==> src/rtl/alu_8bit_if.sv <==
// Operand/result bundle for the 8-bit ALU.
// master drives operands and opcode; slave returns the registered result.
interface alu_8bit_if;
    logic [7:0] a;
    logic [7:0] b;
    logic [2:0] alu_sel;
    logic [7:0] alu_out;
    logic       carry_out;

    modport master (
        output a,
        output b,
        output alu_sel,
        input  alu_out,
        input  carry_out
    );

    modport slave (
        input  a,
        input  b,
        input  alu_sel,
        output alu_out,
        output carry_out
    );
endinterface

==> src/rtl/alu_8bit.sv <==
// 8-bit ALU with one-cycle registered result and carry/borrow/shift-out flag.
// Eight opcodes: add, sub, and, or, xor, not, shl, shr.
module alu_8bit (
    input logic       clk,
    input logic       rst_n,
    alu_8bit_if.slave bus
);
    logic [7:0] res_d;
    logic       carry_d;
    logic [8:0] sum;
    logic [8:0] diff;

    // Wide add/sub so the ninth bit carries the lost carry or borrow.
    assign sum  = {1'b0, bus.a} + {1'b0, bus.b};
    assign diff = {1'b0, bus.a} - {1'b0, bus.b};

    // Opcode decode: every code is defined, so no fallback value is reachable.
    always_comb begin
        res_d   = 8'h00;
        carry_d = 1'b0;
        case (bus.alu_sel)
            3'b000: begin
                res_d   = sum[7:0];
                carry_d = sum[8];
            end
            3'b001: begin
                res_d   = diff[7:0];
                carry_d = diff[8];
            end
            3'b010: res_d = bus.a & bus.b;
            3'b011: res_d = bus.a | bus.b;
            3'b100: res_d = bus.a ^ bus.b;
            3'b101: res_d = ~bus.a;
            3'b110: begin
                res_d   = {bus.a[6:0], 1'b0};
                carry_d = bus.a[7];
            end
            3'b111: begin
                res_d   = {1'b0, bus.a[7:1]};
                carry_d = bus.a[0];
            end
            default: begin
                res_d   = 8'h00;
                carry_d = 1'b0;
            end
        endcase
    end

    // Output register; reset clears the result and drops any pending one.
    always_ff @(posedge clk or negedge rst_n) begin
        if (!rst_n) begin
            bus.alu_out   <= 8'h00;
            bus.carry_out <= 1'b0;
        end else begin
            bus.alu_out   <= res_d;
            bus.carry_out <= carry_d;
        end
    end
endmodule

==> src/flat_wrapper.sv <==
// flat-port wrapper written by rule: the top's interface ports become plain ports
module alu_8bit_flat 
  (clk, rst_n, bus_a, bus_b, bus_alu_sel, bus_alu_out, bus_carry_out);
  alu_8bit_if bus_i ();
  input logic clk;
  input logic rst_n;
  input wire logic [$bits(bus_i.a)-1:0] bus_a;
  input wire logic [$bits(bus_i.b)-1:0] bus_b;
  input wire logic [$bits(bus_i.alu_sel)-1:0] bus_alu_sel;
  output wire logic [$bits(bus_i.alu_out)-1:0] bus_alu_out;
  output wire logic [$bits(bus_i.carry_out)-1:0] bus_carry_out;
  assign bus_i.a = bus_a;
  assign bus_i.b = bus_b;
  assign bus_i.alu_sel = bus_alu_sel;
  assign bus_alu_out = bus_i.alu_out;
  assign bus_carry_out = bus_i.carry_out;
  alu_8bit u_core (.clk(clk), .rst_n(rst_n), .bus(bus_i));
endmodule
==> config.mk <==
export PLATFORM = asap7
export DESIGN_NAME = alu_8bit_flat
export DESIGN_NICKNAME = d
export VERILOG_FILES = /design/src/rtl/alu_8bit_if.sv /design/src/rtl/alu_8bit.sv /design/src/flat_wrapper.sv
export SDC_FILE = /design/constraint.sdc
export NUM_CORES = 1
export LEC_CHECK = 0
export ABC_AREA = 1
export BUFFER_PORTS_ARGS = -buffer_cell BUFx2_ASAP7_75t_R
export CAP_MARGIN = 40
export CORE_ASPECT_RATIO = 0.9
export CORE_UTILIZATION = 35
export CORNER = WC
export CTS_CLUSTER_DIAMETER = 8
export CTS_CLUSTER_SIZE = 16
export DETAILED_ROUTE_END_ITERATION = 6
export GPL_ROUTABILITY_DRIVEN = 0
export GPL_TIMING_DRIVEN = 0
export RECOVER_POWER = 50
export SYNTH_ARGS = -nofsm -noshare
export SYNTH_HDL_FRONTEND = slang
export SYNTH_SLANG_ARGS = --single-unit
export TNS_END_PERCENT = 5
==> constraint.sdc <==
# times in ps, capacitances in fF
create_clock -name clk -period 420 [get_ports clk]
set_input_delay 42 -clock clk [delete_from_list [all_inputs] [get_ports clk]]
set_output_delay 42 -clock clk [all_outputs]
set_load 1 [all_outputs]
==> metrics, run 1 <==
biggest area consumer among synthesized cells DFFASRHQNx1; die width 11.13 µm; critical path endpoint category flop; total number of vias 2002; worst hold margin about 6.1 ps; placed wire-length estimate after detailed placement ~470 µm; Period minus WS final 408.6 ps; CTS max path bufs 2; category of the worst setup path launch point primary input; number of I/O port buffers 20; area occupied by registers roughly 3.4 µm²; Initial DRT Pass Iterations 3; Post-DRT Antenna Nets 0; Critical Path RT between 400 and 500 ps; height of the die between 10 and 15 µm; utilization of the core after routing about 41%; count of maximum capacitance violations 0; top post-synthesis cells by count 40 x INVx1, 38 x NAND2x1, 20 x NOR2x1, 14 x AO21x1, 14 x OAI21x1; area growth from synthesis to final layout 15.49%; global-route congestion overflow total 0; maximum level of the CTS H-tree 1; maximum number of pins on one net before global-route repair 11; instance area after placement roughly 30 µm²; clock transition time at the flip-flop clock pins of the worst setup and hold paths 25 ps; power per cell area roughly 3100 nW/µm²; proportion of synthesized flip-flops having asynchronous set or reset between 90% and 100%; CP max FO 5; row cnt 30; per-cell routed wire length ~1.6 µm; Iteration-0 DRC Markers 60; post-cts resize count 0; period utilisation layout a little over nine tenths; cell count after synthesis ~240; register area share after synthesis 12.99%; Main synth FF type DFFASRHQNx1; worst ir drop on vdd roughly 0.94 mV; kind of path behind the tightest hold check in2async; Largest stage delay, worst path approximately 55 ps; flip-flop and latch count after synthesis 9; number of buffers created by CTS 3; number of antenna cells inserted 0; total global routing track utilization ~6%; Initial Util between 30% and 40%; WP data arrival 432 ps; Setup-failing EPs final 0; CP max stage cell FAx1; max_slew headroom 60.26%; clk sink count 9; first-pass GRT wire length just under 900 µm; number of remaining DRC errors 0; Die Area between 100 and 150 µm²; number of global-route vias before repair about 1900; Fin Setup TNS 0 ps; core footprint ~73 µm²; post-synth design cell area around 26 µm²; mean post-synth cell area around 0.11 µm²; Setup CP Type in2reg; upper clock frequency limit roughly 2400 MHz; status finished, final reports clean; routed wire length between 500 and 600 µm; number of warnings reported in the yosys synthesis log 1; clk root buf BUFx2; max-slew violation total from the final report 0; fraction of final layout cells sized beyond drive strength 1 28.42%; CP cell instances BUFx2, AND2x2, FAx1, INVx1, FAx1, INVx1, BUFx2, AO21x1, OAI21x1, AOI21x1, NAND2x1; final std cell area, no fill 30.33 µm²; TritonCTS clock tree built; number of fill cells ~420; area occupied by multi-input gates between 15 and 20 µm²; final hold violations 0; main area contributors after synthesis DFFASRHQNx1 13%, NAND2x1 13%, INVx1 6.7%; slew at the pin closest to its max-slew limit between 100 and 150 ps; total power after layout around 0.094 mW; standby leakage power between 200 and 300 nW; final net count roughly 300; most instantiated library cell after synthesis INVx1; Synth top area share 12.99%; number of top-level pins 30; drt via density 5.923; count of different cell masters after synthesis 38
-- worst paths after layout --
path / start / endpoint / slack (ps) / depth (start not counted)
max in group asynchronous: rst_n / u_core.bus.alu_out[4] / 394 / 2
setup / recovery: bus_a[0] / u_core.bus.alu_out[3] / 11 / 11
hold / removal: rst_n / u_core.bus.alu_out[0] / 6 / 2
min in group clk: bus_b[0] / u_core.bus.alu_out[0] / 47 / 3
-- worst max-delay path, delay by kind of cell --
| family | cells | cell delay [ps] |
|---|---|---|
| buffers and inverters | 4 | 160 |
| adders and majority gates | 2 | 101 |
| AOI/OAI and AO/OA | 3 | 67 |
| and+or+nand+nor | 2 | 60 |
-- per-stage QoR --
| stage | setup slack, ps | std cells |
|---|---|---|
| floorplan | 38.61 | 251 |
| global placement | -50.03 | 331 |
| detailed placement | -53.95 | 331 |
| CTS | 9.251 | 336 |
| global route | -0.4417 | 338 |
| finish | 11.43 | 338 |
-- routing by layer --
layer  vias to the layer above  wire length [µm]  global-route usage, %
M5                           0                14                  1.678
M4                          13                55                  1.244
M7                           -                 0                      0
M3                          97               247                  12.06
M6                           0                 0                      0
M1                         838                 -                      -
M2                        1054               222                  14.78
-- report_power, final --
part           internal (mW)  leakage, nW  total (mW)  switching, mW
sequential            0.0197         21.2      0.0204       0.000731
clock                0.00747         3.77      0.0137        0.00624
combinational         0.0254          265      0.0596         0.0339
total                 0.0526          290      0.0937         0.0409
-- cell type report --
cell class	instances	share of cell area, %
inverters	44	6.923
well taps	60	5.769
tie cells	9	1.298
repair buffers	23	5.529
plain buffers	13	4.856
flip-flops and latches	9	11.25
clock buffers	4	0.9615
multi-input cells	176	63.41
-- sequential cells by signal, summed over array words and instances (netlist names) --
| signal | count |
|---|---|
| u_core.bus.carry_out | 1 |
| u_core.bus.alu_out | 8 |
-- placed cells by master, fill, tap and decap left out, drive strengths merged, types with 2 or more instances in the layout --
master      n
INV        44
OR2         2
DFFASRHQN   9
XNOR2       5
OA22        2
AO21       14
FA          3
AOI22       8
AND4        2
OAI21      14
OR3         9
NOR2       21
BUF        40
MAJ         4
NAND2      40
OAI22       2
AOI21      13
AND3        9
AND2        6
NAND3       4
OA21        5
TIEHI       9
XOR2        7
-- timing repair --
| item | 4_1_cts | 5_1_grt |
|---|---|---|
| setup buffers | 0 | 2 |
| endpoints found under the hold margin | 9 | 0 |
| setup endpoints to repair | 0 | 2 |
| hold buffers | 1 | 0 |
-- kinds of logic (layout without fill, tap and decap cells) --
logic type | count (synthesis) | count (layout) | synth area share [%]
compound gates | 63 | 63 | 28.10
simple gates | 94 | 94 | 33.48
other cells | 1 | 9 | 0.1666
buf+inv | 57 | 84 | 13.60
fa+ha+maj | 7 | 7 | 4.331
flops | 9 | 9 | 12.99
xor+xnor | 12 | 12 | 7.329
No activity file was read; power rests on OpenSTA's default activity.
==> run 2: changes to the inputs <==
CTS_BUF_LIST = BUFx8_ASAP7_75t_R   (was unset)
CTS_CLUSTER_DIAMETER = unset   (was 8)
REMOVE_ABC_BUFFERS = 1   (was unset)
==> metrics, run 2 (synthesis gave the netlist of run 1 again) <==
status finished, final reports clean; max-slew violation total from the final report 0 (unchanged); row cnt 30 (unchanged); final worst-path setup slack 27.02 ps (+15.60 ps); Setup CP Type in2reg; M3 Routed Length 251 µm (+1.6%); wl on M2 214 µm (-3.6%); unrepaired setup endpoints after global routing no; number of remaining DRC errors 0 (unchanged); Die Area 113.7 µm² (unchanged); TritonCTS clock tree built; Initial DRT Pass Iterations 3 (unchanged); flip-flop count of the largest register, all copies and words added 8 (unchanged); CTS max path bufs 2 (unchanged); worst ir drop on vdd 1.138 mV (+21%); area growth from synthesis to final layout 13.16%; Fin Setup TNS 0 ps (unchanged); worst slack after detailed placement -44.56 ps (+9.383 ps); power per cell area 3506 nW/µm² (+13%); maximum number of pins on one net before global-route repair 11 (unchanged); final std cell area, no fill 29.71 µm² (-2.0%); height of the die 10.22 µm (unchanged); number of global-route vias before repair 1917 (+2.7%); instance area after placement 29.00 µm² (-2.7%); die width 11.13 µm (unchanged); M4 wirelength from detailed routing 55 µm (unchanged); kind of path behind the tightest hold check in2async; Most flops, register u_core.bus.alu_out; clk sink count 9 (unchanged); category of the worst setup path launch point primary input; Period minus WS final 393.0 ps (-15.60 ps); number of antenna cells inserted 0 (unchanged); number of I/O port buffers 29 (+45%); standby leakage power 274.0 nW (-5.6%); Cell Count Post-Placement 327 (-1.2%); CP max FO 5 (unchanged); maximum level of the CTS H-tree 1 (unchanged); per-cell routed wire length 1.616 µm (+1.3%); critical path endpoint category flop; count of maximum capacitance violations 0 (unchanged); top routing layer used M5; core footprint 73.48 µm² (unchanged); total power after layout 0.1042 mW (+11%); Setup-failing EPs final 0 (unchanged); period utilisation layout 93.57% (-3.7 points); most common library cell in the layout ignoring fill and taps INVx1; leading registers by flop count u_core.bus.alu_out: 8 flops, u_core.bus.carry_out: 1 flops; total global routing track utilization 6.111% (-0.043 points); Initial Util 35.73% (unchanged); drt via density 6.042 (+2.0%); placed wire-length estimate after detailed placement 465.5 µm (-0.60%); fraction of final layout cells sized beyond drive strength 1 26.74% (-1.7 points); Iteration-0 DRC Markers 22 (-63%); global-route congestion overflow total 0 (unchanged); first-pass GRT wire length 892 µm (+0.68%); post-layout instance count excluding filler cells 333 (-1.5%); clk root buf BUFx8; max_slew headroom 57.48% (-2.8 points); Post-DRT Antenna Nets 0 (unchanged); most frequent cells in the layout 41 x INVx1, 38 x NAND2x1, 31 x BUFx2, 20 x NOR2x1; routed wire length 538 µm (-0.19%); post-cts resize count 0 (unchanged); Critical Path RT 446 ps (+3 ps); slew at the pin closest to its max-slew limit 136.1 ps (+8.909 ps); final hold violations 0 (unchanged); total number of vias 2012 (+0.50%); WP data arrival 419 ps (-13 ps); number of top-level pins 30 (unchanged); clock transition time at the flip-flop clock pins of the worst setup and hold paths 15 ps (-10 ps); upper clock frequency limit 2545 MHz (+4.0%); number of buffers created by CTS 3 (unchanged); final net count 298 (-1.7%)
==> run 2: cell count changes in the layout (fill, tap and decap cells not counted), sizes merged <==
cell | previous run | this run
INV | 44 | 45
BUF | 40 | 34
==> run 2: layer usage <==
layer	global-route usage [%]	up-vias
M7	0	-
M6	0	0
M5	1.564	0
M4	1.386	17
M3	12.14	110
M2	14.44	1057
M1	-	828
==> run 2: final timing paths <==
| kind | start | to | slack [ps] | depth (start not counted) |
|---|---|---|---|---|
| setup / recovery | bus_a[0] | u_core.bus.alu_out[7] | 27 | 11 |
| hold / removal | rst_n | u_core.bus.alu_out[1] | 6 | 2 |
| max in group asynchronous | rst_n | u_core.bus.alu_out[6] | 398 | 2 |
| min in group clk | bus_b[0] | u_core.bus.alu_out[0] | 47 | 3 |
==> run 2: metrics by stage <==
step                util, %  hold slack [ps]
finish                40.44            6.098
global route          40.44            8.245
CTS                   40.34            6.940
detailed placement    39.46            47.11
global placement      39.46            46.78
floorplan                 -            13.75
==> run 2: where the power goes <==
part           switching, mW  leakage, nW  internal (mW)
clock                0.00671         10.3         0.0192
combinational         0.0337          243         0.0238
sequential          0.000717         21.2         0.0198
total                 0.0411          274         0.0628
==> run 2: final cells by class <==
| cell class | count | area, µm² |
|---|---|---|
| multi-input combinational | 176 | 19.23 |
| clock buffer | 3 | 0.5249 |
| sequential | 9 | 3.412 |
| clock inverter | 1 | 0.04374 |
| tie | 9 | 0.3937 |
| fill | 404 | 43.77 |
| timing repair buffer | 31 | 2.260 |
| tap | 60 | 1.750 |
| inverter | 44 | 2.100 |
==> run 2: what timing repair did <==
| action | in CTS | in global routing |
|---|---|---|
| hold endpoints to repair | 9 | 0 |
| setup endpoints to repair | 0 | 2 |
| setup buffers | 0 | 1 |
| hold buffers | 1 | 0 |
==> run 2: critical path: stages <==
cell and delay (ps):
BUFx2 35, AND2x2 39, FAx1 44, INVx1 34, FAx1 48, INVx1 46, NAND3x1 43, NAND3x1 20
NAND2x1 21, AOI21x1 22, NAND2x2 22
